File: config.mk
export PLATFORM = asap7
export DESIGN_NAME = range_seq_ctrl
export DESIGN_NICKNAME = d
export VERILOG_FILES = /design/src/rtl/range_seq_ctrl.sv
export SDC_FILE = /design/constraint.sdc
export NUM_CORES = 1
export LEC_CHECK = 0
export BUFFER_PORTS_ARGS = -buffer_cell BUFx2_ASAP7_75t_R
export CAP_MARGIN = 20
export CORE_MARGIN = 1
export CORE_UTILIZATION = 45
export CORNER = WC
export DETAILED_ROUTE_END_ITERATION = 7
export HOLD_SLACK_MARGIN = 6.0
export PLACE_DENSITY = 0.72
export SLEW_MARGIN = 10
export SYNTH_ARGS = -nofsm -noshare
export SYNTH_HDL_FRONTEND = slang
export SYNTH_SLANG_ARGS = --single-unit
export TNS_END_PERCENT = 50
File: constraint.sdc
# times in ps, capacitances in fF
create_clock -name clock -period 555 [get_ports clock]
set_input_delay 55.5 -clock clock [delete_from_list [all_inputs] [get_ports clock]]
set_output_delay 55.5 -clock clock [all_outputs]
set_load 5 [all_outputs]
File: src/rtl/range_seq_ctrl.sv
// range_seq_ctrl: session sequencer feeding samples to a range datapath and holding its result.
// Optional idle-RUN timeout of TIMEOUT cycles is enabled by defining RANGE_SEQ_TIMEOUT_EN.
module range_seq_ctrl #(
    parameter int WIDTH   = 10,
    parameter int CNT_W   = 8,
    parameter int TIMEOUT = 1000
) (
    input  logic             clock,
    input  logic             reset_n,
    input  logic             start,
    input  logic [CNT_W-1:0] frame_len,
    input  logic             sample_valid,
    input  logic [WIDTH-1:0] sample_data,
    output logic             sample_ready,
    output logic [WIDTH-1:0] rf_data,
    output logic             rf_go,
    output logic             rf_finish,
    input  logic [WIDTH-1:0] rf_range,
    input  logic             rf_error,
    output logic [WIDTH-1:0] result,
    output logic             result_valid,
    input  logic             result_ack,
    output logic             busy,
    output logic             err
);
    typedef enum logic [2:0] {IDLE, RUN, DRAIN, FINISH, HOLD} state_t;

    state_t           state, next;
    logic [CNT_W-1:0] len_q, count, count_inc;
    logic             accept, last, tmo;

    assign count_inc = count + 1'b1;
    assign accept    = sample_valid && sample_ready;
    assign last      = accept && count_inc == len_q;

`ifdef RANGE_SEQ_TIMEOUT_EN
    localparam int IW = $clog2(TIMEOUT + 1);
    logic [IW-1:0] idle_cnt;
    // fires on the TIMEOUT-th consecutive RUN cycle without an accept
    assign tmo = state == RUN && !accept && idle_cnt == IW'(TIMEOUT - 1);
    always_ff @(posedge clock or negedge reset_n)
        if (!reset_n) idle_cnt <= '0;
        else          idle_cnt <= (state == RUN && !accept) ? idle_cnt + 1'b1 : '0;
`else
    logic unused_timeout;
    assign unused_timeout = |TIMEOUT;
    assign tmo = 1'b0;
`endif

    always_ff @(posedge clock or negedge reset_n)
        if (!reset_n) state <= IDLE;
        else          state <= next;

    always_comb begin
        next = state;
        case (state)
            IDLE:    next = (start && frame_len != '0) ? RUN : IDLE;
            RUN:     next = last ? DRAIN : tmo ? ((count != '0) ? DRAIN : IDLE) : RUN;
            DRAIN:   next = FINISH;
            FINISH:  next = HOLD;
            HOLD:    next = result_ack ? IDLE : HOLD;
            default: next = IDLE;
        endcase
    end

    always_comb begin
        sample_ready = state == RUN;
        busy         = state != IDLE;
        result_valid = state == HOLD;
    end

    always_ff @(posedge clock or negedge reset_n) begin
        if (!reset_n) begin
            len_q     <= '0;
            count     <= '0;
            rf_data   <= '0;
            rf_go     <= 1'b0;
            rf_finish <= 1'b0;
            result    <= '0;
            err       <= 1'b0;
        end else begin
            rf_go     <= accept;
            rf_finish <= next == FINISH;
            if (accept) begin
                rf_data <= sample_data;
                count   <= count_inc;
            end
            if (state == IDLE && start) begin
                len_q <= frame_len;
                count <= '0;
            end
            if (state == FINISH) result <= rf_range;
            if (state == IDLE && start) err <= frame_len == '0;
            else if ((state != IDLE && rf_error) || tmo) err <= 1'b1;
        end
    end
endmodule

==> qor.yml, run 1 <==
layout_min_cycle_time_ps: 467
clock.fmax_mhz: 2140
die_x_um: 10.3
wl_per_cell_um: 1.34
die_h_um: 10.3
synth.avg_cell_area_um2: 0.149
async_flop_share: 1.00
reg2reg_from: "count[1]"
ys_types: 28
critPathSlowestCell: "DFFASRHQNx1"
multi_input_area_um2: 12.3
wl_m3_um: 242
first_global_vias: 2064
drt_iter0_drc: 41
path_clk_slew_ps: 57
clock_path_buffers: 2
postLayoutCoreUtil: 0.607
dieArea_um2: 105
reg2reg_depth: 5
instances_no_fill: 391
path_buf_inv: 0
r2r-end: "state[1]"
synthTopCellsByCount: "DFFASRHQNx1, AO21x1, INVx1, NOR2x1, AND2x2"
core_area_um2: 66.5
hpwl_um: 409
regArea_um2: 15.9
grt_max_degree: 28
vias: 2141
period_share: 0.842
routed_wl_um: 524
yosysWarnings: 1
antenna_cells_inserted: 0
crit_type: "reg -> reg"
ys_seq_elements: 42
netlist_instances: 206
grt_usage: 0.0645
vias_per_cell: 5.48
maxCapViolCount: 0
numCtsBuffers: 5
finClkSkew_ps: 9.59
m4_wirelength_um: 40
fillers: 354
dp_slack_ps: 96.3
ant_nets: 0
cts_resized: 0
start_util: 0.462
wl_m2_um: 212
crit_required_ps: 609
crit_family: "simple AND/OR/NAND/NOR gates"
rsz0062_at_grt: "no"
grt_overflow: 0
ctsHoldBuffers: 21
place_inst: 362
root_buffer: "BUFx2"
postCtsSetupBuffers: 0
synth_ff_type: "DFFASRHQNx1"
clk_latency_ps: 80
num_rows: 30
htree_num_levels: 2
numPortBuffers: 59
cp_slowest_stage_delay_ps: 140
cp-start-kind: "flop"
drv_slew: 0
regToRegSetupSlack_ps: 88
finalSetupViolCount: 0
final-hold-violation-count: 0
tightestPinTransition_ps: 177
synth_area_um2: 30.7
p_leak_nw: 408
yosys.area.top_type: "DFFASRHQNx1"
synth.yosys.seq_area_share: 0.518
firstDrtPassIters: 2
synth.most_common_cell: "DFFASRHQNx1"
p_per_area_nw_per_um2: 4680
drc: 0
synth_top_area_share: 0.518
nets: 364
status: "complete, no violations"
holdWs_ps: 16.2
clock_sinks: 42
worst-path-max-fanout: 7
syn_to_final_growth_pct: 31.3
grt_pass1_wl_um: 912
setup_tns_ps: 0
layout_setup_ws_ps: 87.5
cp-end-kind: "flop"
place.gp.congestion: 0.522
hold_class: "in -> async"
peakVddDrop_v: 0.00141
ios: 60
cp_cell_sequence: "OR5x2 > OR3x1 > XNOR2x1 > AND5x1 > OR2x2"
layout-drive-gt1-share: 0.405
route.top_layer_used: "M5"
slew_headroom: 0.448
cts_tree: "done"
synthTopCellsByArea: "DFFASRHQNx1, AO21x1, XNOR2x2"
cp.arrival_ps: 522
[worst max path at each step]
stage	from	endpoint	slack (ps)	cells after the start
2_1_floorplan	count[0]	state[1]	114	6
3_3_place_gp	count[1]	state[1]	104	5
3_5_place_dp	count[1]	state[1]	96	5
4_1_cts	count[1]	state[1]	89	5
5_1_grt	count[1]	state[1]	77	5
6_report	count[1]	state[1]	88	5
[power by group]
group	switching, mW	internal, mW
logic	0.0268	0.0412
clock network	0.0206	0.0192
registers	0.0113	0.0694
total	0.0587	0.130
[routing by layer]
layer / GRT usage / up-vias
M1: - / 855
M2: 0.144 / 1126
M3: 0.122 / 120
M4: 0.0236 / 40
M5: 0.0284 / 0
M6: 0 / 0
M7: 0 / -
[cell families after synthesis]
logic type | after synthesis | share of synthesized area
and+or+nand+nor | 54 | 0.163
DFF | 42 | 0.518
xor gates and xnor gates | 15 | 0.0792
buffers and inverters | 43 | 0.0797
other | 1 | 0.00142
AOI/OAI and AO/OA | 51 | 0.159
[layout by cell type (no fill, tap or decap), types with 5 or more instances in the layout]
master and n:
AND2x2 13, XNOR2x2 10, AO21x1 33, DFFASRHQNx1 42
OAI21x1 5, OA21x2 9, NAND2x1 6, BUFx2 92
TIEHIx1 42, NOR2x1 18, INVx1 32
[stage by stage]
step | area, um^2 | power, mW
finish | 40.4 | 0.189
global route | 40.4 | 0.196
CTS | 40.4 | 0.190
detailed placement | 38.0 | 0.149
global placement | 38.0 | 0.148
floorplan | 32.5 | 0.141
[registers in the layout, indices dropped and copies added, names as in the netlist]
name       flops
state          3
err            1
result        10
rf_go          1
len_q          8
rf_data       10
count          8
rf_finish      1
[layout make-up]
type	count	share of cell area
flip-flops and latches	42	0.394
inverters	33	0.0361
clock buffers	8	0.0202
multi-input cells	120	0.305
repair buffers	86	0.155
well taps	60	0.0433
tie cells	42	0.0455
Note: power is estimated with default switching activity, not from simulation.
==> run 2: changes to the inputs <==
--- a/config.mk
+++ b/config.mk
@@ -5,6 +5,7 @@
 export SDC_FILE = /design/constraint.sdc
 export NUM_CORES = 1
 export LEC_CHECK = 0
+export ABC_AREA = 1
 export BUFFER_PORTS_ARGS = -buffer_cell BUFx2_ASAP7_75t_R
 export CAP_MARGIN = 20
 export CORE_MARGIN = 1
@@ -12,7 +13,7 @@
 export CORNER = WC
 export DETAILED_ROUTE_END_ITERATION = 7
 export HOLD_SLACK_MARGIN = 6.0
-export PLACE_DENSITY = 0.72
+export PLACE_DENSITY = 0.74
 export SLEW_MARGIN = 10
 export SYNTH_ARGS = -nofsm -noshare
 export SYNTH_HDL_FRONTEND = slang
==> constraint.sdc (replaced) <==
# times in ps, capacitances in fF
create_clock -name clock -period 390 [get_ports clock]
set_input_delay 39 -clock clock [delete_from_list [all_inputs] [get_ports clock]]
set_output_delay 39 -clock clock [all_outputs]
set_load 5 [all_outputs]
==> run 2 against run 1 <==
Against the previous run: the run now ends with setup timing unresolved; global-route usage up 0.94 points; first-iteration DRC count rose by 4.9%; clock power is 18% higher; wire length grew 26%.
==> qor.yml, run 2 <==
grt_overflow: 0
reg2reg_depth: 8
synthTopCellsByArea: "DFFASRHQNx1, AO21x1, NOR2x1"
cp-start-kind: "flop"
rsz0062_at_grt: "yes"
synth.most_common_cell: "INVx1"
fillers: 372
clock.fmax_mhz: 2460
core_area_um2: 71.4
final-hold-violation-count: 0
p_per_area_nw_per_um2: 11000
drc: 0
layout_commonest_cell: "BUFx2"
root_buffer: "BUFx2"
violations: "setup timing"
crit_required_ps: 442
dp_slack_ps: -8.59
peakVddDrop_v: 0.00295
slew_headroom: 0.605
power_mw: 0.510
vias_per_cell: 5.53
grt_usage: 0.0739
start_util: 0.463
layout_setup_ws_ps: -15.9
netlist_instances: 235
antenna_cells_inserted: 0
drv_slew: 0
grt_max_degree: 24
grt_pass1_wl_mm: 1.07
numCtsBuffers: 5
synth.avg_cell_area_um2: 0.141
synth.yosys.seq_area_share: 0.481
first_global_vias: 2373
cp-end-kind: "flop"
tightestPinTransition_ps: 126
multi_input_area_um2: 13.7
hold_depth: 3
place.gp.congestion: 0.514
clock_sinks: 42
regArea_um2: 15.9
vias: 2590
synth_area_um2: 33.1
wl_per_cell_um: 1.41
cp.arrival_ps: 458
layout_min_cycle_time_ps: 406
yosysWarnings: 1
routed_wl_um: 659
die_x_um: 10.6
period_share: 1.04
synth_top_area_share: 0.481
dieArea_um2: 112
postLayoutCoreUtil: 0.648
crit_type: "reg -> reg"
p_leak_nw: 435
clk_latency_ps: 83
die_h_um: 10.6
synth_ff_type: "DFFASRHQNx1"
cts_tree: "done"
ios: 60
status: "finished with violations"
hold_class: "in -> reg"
m4_wirelength_um: 73
reg.largest.list: "result x10, rf_data x10"
ys_seq_elements: 42
finalSetupViolCount: 2
nets: 439
maxCapViolCount: 0
ant_nets: 0
firstDrtPassIters: 2
mostFrequentLayoutCells: "BUFx2, INVx1, DFFASRHQNx1, TIEHIx1, AO21x1"
syn_to_final_growth_pct: 39.9
drt_iter0_drc: 43
yosys.area.top_type: "DFFASRHQNx1"
ys_types: 29
synthTopCellsByCount: "INVx1, DFFASRHQNx1, AO21x1, NOR2x1, AND3x1"
numPortBuffers: 59
clock_path_buffers: 2
layout-drive-gt1-share: 0.404
worst-path-max-fanout: 5
finClkSkew_ps: 10.7
hpwl_um: 470
wl_m2_um: 250
wl_m3_um: 314
htree_num_levels: 2
num_rows: 31
path_clk_slew_ps: 57
async_flop_share: 1.00
run 2: cell types whose count changed after synthesis, sizes merged, moves of 3 or more:
| cell | change |
|---|---|
| BUF | +4 |
| OR4 | -3 |
| NAND2 | +5 |
| XNOR2 | -11 |
| INV | +16 |
| AND3 | +10 |
| AND2 | -11 |
| NOR3 | +3 |
| OAI21 | +5 |
| AO32 | +5 |
| NAND3 | +6 |
| OA21 | -8 |
| NOR2 | +11 |
run 2: power breakdown:
part / switching [mW] / leakage, nW / internal (mW) / total, mW
clock network: 0.0328 / 8.13 / 0.0142 / 0.0471
registers: 0.0294 / 96.5 / 0.152 / 0.182
logic: 0.158 / 331 / 0.123 / 0.281
total: 0.220 / 435 / 0.289 / 0.510
run 2: final cells by class:
class / count / share of cell area
Sequential cell: 42 / 0.344
Tap cell: 62 / 0.0391
Timing Repair Buffer: 136 / 0.220
Clock inverter: 2 / 0.00347
Multi-Input combinational cell: 129 / 0.296
Clock buffer: 6 / 0.00945
Tie cell: 42 / 0.0397
Inverter: 49 / 0.0482
run 2: metrics by stage:
step	setup TNS, ps	std cells	area [um^2]	hold slack [ps]
final	-23.9	468	46.3	11.9
after global routing	-53.3	468	46.3	7.18
after global placement	-1.33	401	41.1	66.1
after CTS	-26.7	458	45.4	6.54
after floorplan	-17.9	276	34.9	10.8
after detailed placement	-11.9	401	41.1	67.7
run 2: cell families after synthesis:
logic type / share of synthesized area
xor+xnor: 0.0304
buf+inv: 0.105
other cells: 0.00132
compound gates: 0.160
simple gates: 0.222
flops: 0.481
run 2: what timing repair did:
action / 4_1_cts / 5_1_grt
hold endpoints to repair: 48 / 5
setup buffers: 1 / 7
resized for setup: 5 / 6
hold buffers: 48 / 3
setup endpoints to repair: 3 / 12
pin swaps: 2 / 5
run 2: final timing paths:
check	from	end	slack (ps)
max in group asynchronous	reset_n	len_q[7]	304
setup reg to reg	count[0]	state[0]	-16
min in group asynchronous	reset_n	count[7]	30
setup / recovery	count[0]	state[0]	-16
hold / removal	rf_error	err	12
hold reg to reg	rf_data[2]	rf_data[2]	101
run 2: worst max-delay path: stages, from the launching register on:
cell and delay, ps:
DFFASRHQNx1 118, BUFx3 48, XOR2x2 53, XOR2x2 42, NAND2x1 21, NOR2x1 20
NAND3x1 29, NOR3x1 26, OAI21x1 21
run 2: per-layer routing:
metal / vias up / share of wire / GRT usage
M7: - / 0 / 0
M3: 126 / 0.48 / 0.147
M6: 0 / 0 / 0
M5: 0 / 0.032 / 0.0205
M4: 28 / 0.11 / 0.0303
M2: 1408 / 0.38 / 0.164
M1: 1028 / - / -
==> run 3: changes to the inputs <==
--- a/config.mk
+++ b/config.mk
@@ -13,7 +13,7 @@
 export CORNER = WC
 export DETAILED_ROUTE_END_ITERATION = 7
 export HOLD_SLACK_MARGIN = 6.0
-export PLACE_DENSITY = 0.74
+export PLACE_DENSITY = 0.71
 export SLEW_MARGIN = 10
 export SYNTH_ARGS = -nofsm -noshare
 export SYNTH_HDL_FRONTEND = slang
==> constraint.sdc (replaced) <==
# times in ps, capacitances in fF
create_clock -name clock -period 390 [get_ports clock]
set_input_delay 0 -clock clock [delete_from_list [all_inputs] [get_ports clock]]
set_output_delay 0 -clock clock [all_outputs]
set_load 5 [all_outputs]
==> run 3 against run 2 <==
Against the previous run: the flow still finishes with violations (setup timing); cell count up 9.2%; combinational power up 7.1%; wire length up 11%; largest power group unchanged.
==> qor.yml, run 3 (synthesis gave the netlist of run 2 again) <==
layout_min_cycle_time_ps: 400
grt_usage: 0.0813
hold_class: "in -> reg"
clock_sinks: 42
hold_depth: 6
seqPwrFrac: 0.337
cp_slowest_stage_delay_ps: 115
holdWs_ps: 14.5
fin_area_um2: 49.7
drt_iter0_drc: 47
grt_overflow: 0
rsz0062_at_grt: "yes"
clockPowerShare: 0.106
maxCapViolCount: 0
first_global_vias: 2672
numPortBuffers: 59
numCtsBuffers: 5
path_buf_inv: 1
peakVddDrop_v: 0.00395
clock_path_buffers: 2
r2r-end: "state[0]"
wl_per_cell_um: 1.43
status: "finished with violations"
die_h_um: 10.6
syn_to_final_growth_pct: 50.2
postLayoutCoreUtil: 0.696
p_per_area_nw_per_um2: 10900
vias: 2784
hpwl_um: 477
finalSetupViolCount: 2
place.gp.congestion: 0.502
power_mw: 0.541
nets: 482
worst-path-max-fanout: 3
firstDrtPassIters: 2
root_buffer: "BUFx2"
layout-drive-gt1-share: 0.463
wl_m2_um: 268
slew_headroom: 0.623
reg2reg_depth: 7
routed_wl_um: 730
switching_share: 0.415
crit_required_ps: 442
place_inst: 402
grt_use_m3: 0.175
cts_tree: "done"
mostFrequentLayoutCells: "BUFx2, INVx1, DFFASRHQNx1, TIEHIx1, AO21x1"
tightestPinTransition_ps: 121
wl_m3_um: 374
reg2reg_from: "count[4]"
cp-start-kind: "flop"
critPathSlowestCell: "DFFASRHQNx1"
period_share: 1.03
crit_type: "reg -> reg"
layout_commonest_cell: "BUFx2"
pwr-share-comb: 0.557
grt.busiest_layer: "M3"
cp-end-kind: "flop"
final-hold-violation-count: 0
cp.arrival_ps: 452
ant_nets: 0
drc: 0
antenna_cells_inserted: 0
dieArea_um2: 112
clock.fmax_mhz: 2500
cp_cell_sequence: "BUFx2 > NOR2x1 > AND3x4 > XOR2x1 > XOR2x1 > NOR3x1 > OAI21x1"
cpMostUsedCell: "XOR2x1"
finClkSkew_ps: 10.2
violations: "setup timing"
grt_pass1_wl_mm: 1.18
grt_util_m4: 0.0204
start_util: 0.463
grt_max_degree: 25
crit_family: "flip-flops"
m4_wirelength_um: 64
placed_cell_area_um2: 41.2
intPower_mw: 0.316
min_to: "len_q[1]"
hp-start: "start"
p_leak_nw: 485
clk_latency_ps: 80
num_rows: 31
instances_no_fill: 511
regToRegSetupSlack_ps: -10
ios: 60
setup_tns_ps: -15.8
grt_use_m2: 0.171
dp_slack_ps: -12.7
switchingPower_mw: 0.225
path_clk_slew_ps: 59
die_x_um: 10.6
core_area_um2: 71.4
htree_num_levels: 2
reg.largest.list: "result x10, rf_data x10"
layout_setup_ws_ps: -10.1
fillers: 336
drv_slew: 0
vias_per_cell: 5.45
==> run 3: worst max-delay path by stage <==
| stage | cells past startpoint | start | slack (ps) | endpoint |
|---|---|---|---|---|
| after floorplan | 6 | count[1] | -11 | state[1] |
| after detailed placement | 8 | count[1] | -13 | state[0] |
| after global placement | 8 | count[1] | -4 | state[0] |
| after global routing | 9 | count[0] | -23 | state[0] |
| final | 7 | count[4] | -10 | state[0] |
| after CTS | 8 | count[0] | -11 | state[0] |
==> run 3: power groups by stage <==
| stage | sequential [mW] | combinational, mW | clock, mW |
|---|---|---|---|
| after floorplan | 0.183 | 0.211 | 0 |
| after global placement | 0.185 | 0.260 | 0 |
| after detailed placement | 0.185 | 0.262 | 0 |
| after CTS | 0.182 | 0.295 | 0.0585 |
| after global routing | 0.185 | 0.313 | 0.0610 |
| final | 0.182 | 0.301 | 0.0575 |
==> run 3: cell type report <==
class / instances / area (um^2) / share of cell area
flip-flops and latches: 42 / 15.9 / 0.321
well taps: 62 / 1.81 / 0.0364
repair buffers: 179 / 13.2 / 0.266
tie cells: 42 / 1.84 / 0.0370
inverters: 49 / 2.23 / 0.0449
multi-input cells: 129 / 13.8 / 0.279
clock buffers: 8 / 0.816 / 0.0164
==> run 3: repair_timing <==
action | 4_1_cts | 5_1_grt
resized for setup | 5 | 4
hold buffers | 97 | 0
setup endpoints to repair | 3 | 14
setup buffers | 1 | 3
hold endpoints to repair | 53 | 0
pin swaps | 2 | 1
==> run 3: worst reg2reg max path: stages, from the launching register on <==
cell	delay [ps]
DFFASRHQNx1	115
BUFx2	44
NOR2x1	26
AND3x4	49
XOR2x1	40
XOR2x1	45
NOR3x1	33
OAI21x1	22
==> run 3: routing by layer <==
| metal | share of wire | vias to the layer above |
|---|---|---|
| M7 | 0 | - |
| M6 | 0 | 0 |
| M5 | 0.030 | 0 |
| M4 | 0.088 | 23 |
| M3 | 0.51 | 150 |
| M2 | 0.37 | 1496 |
| M1 | - | 1115 |
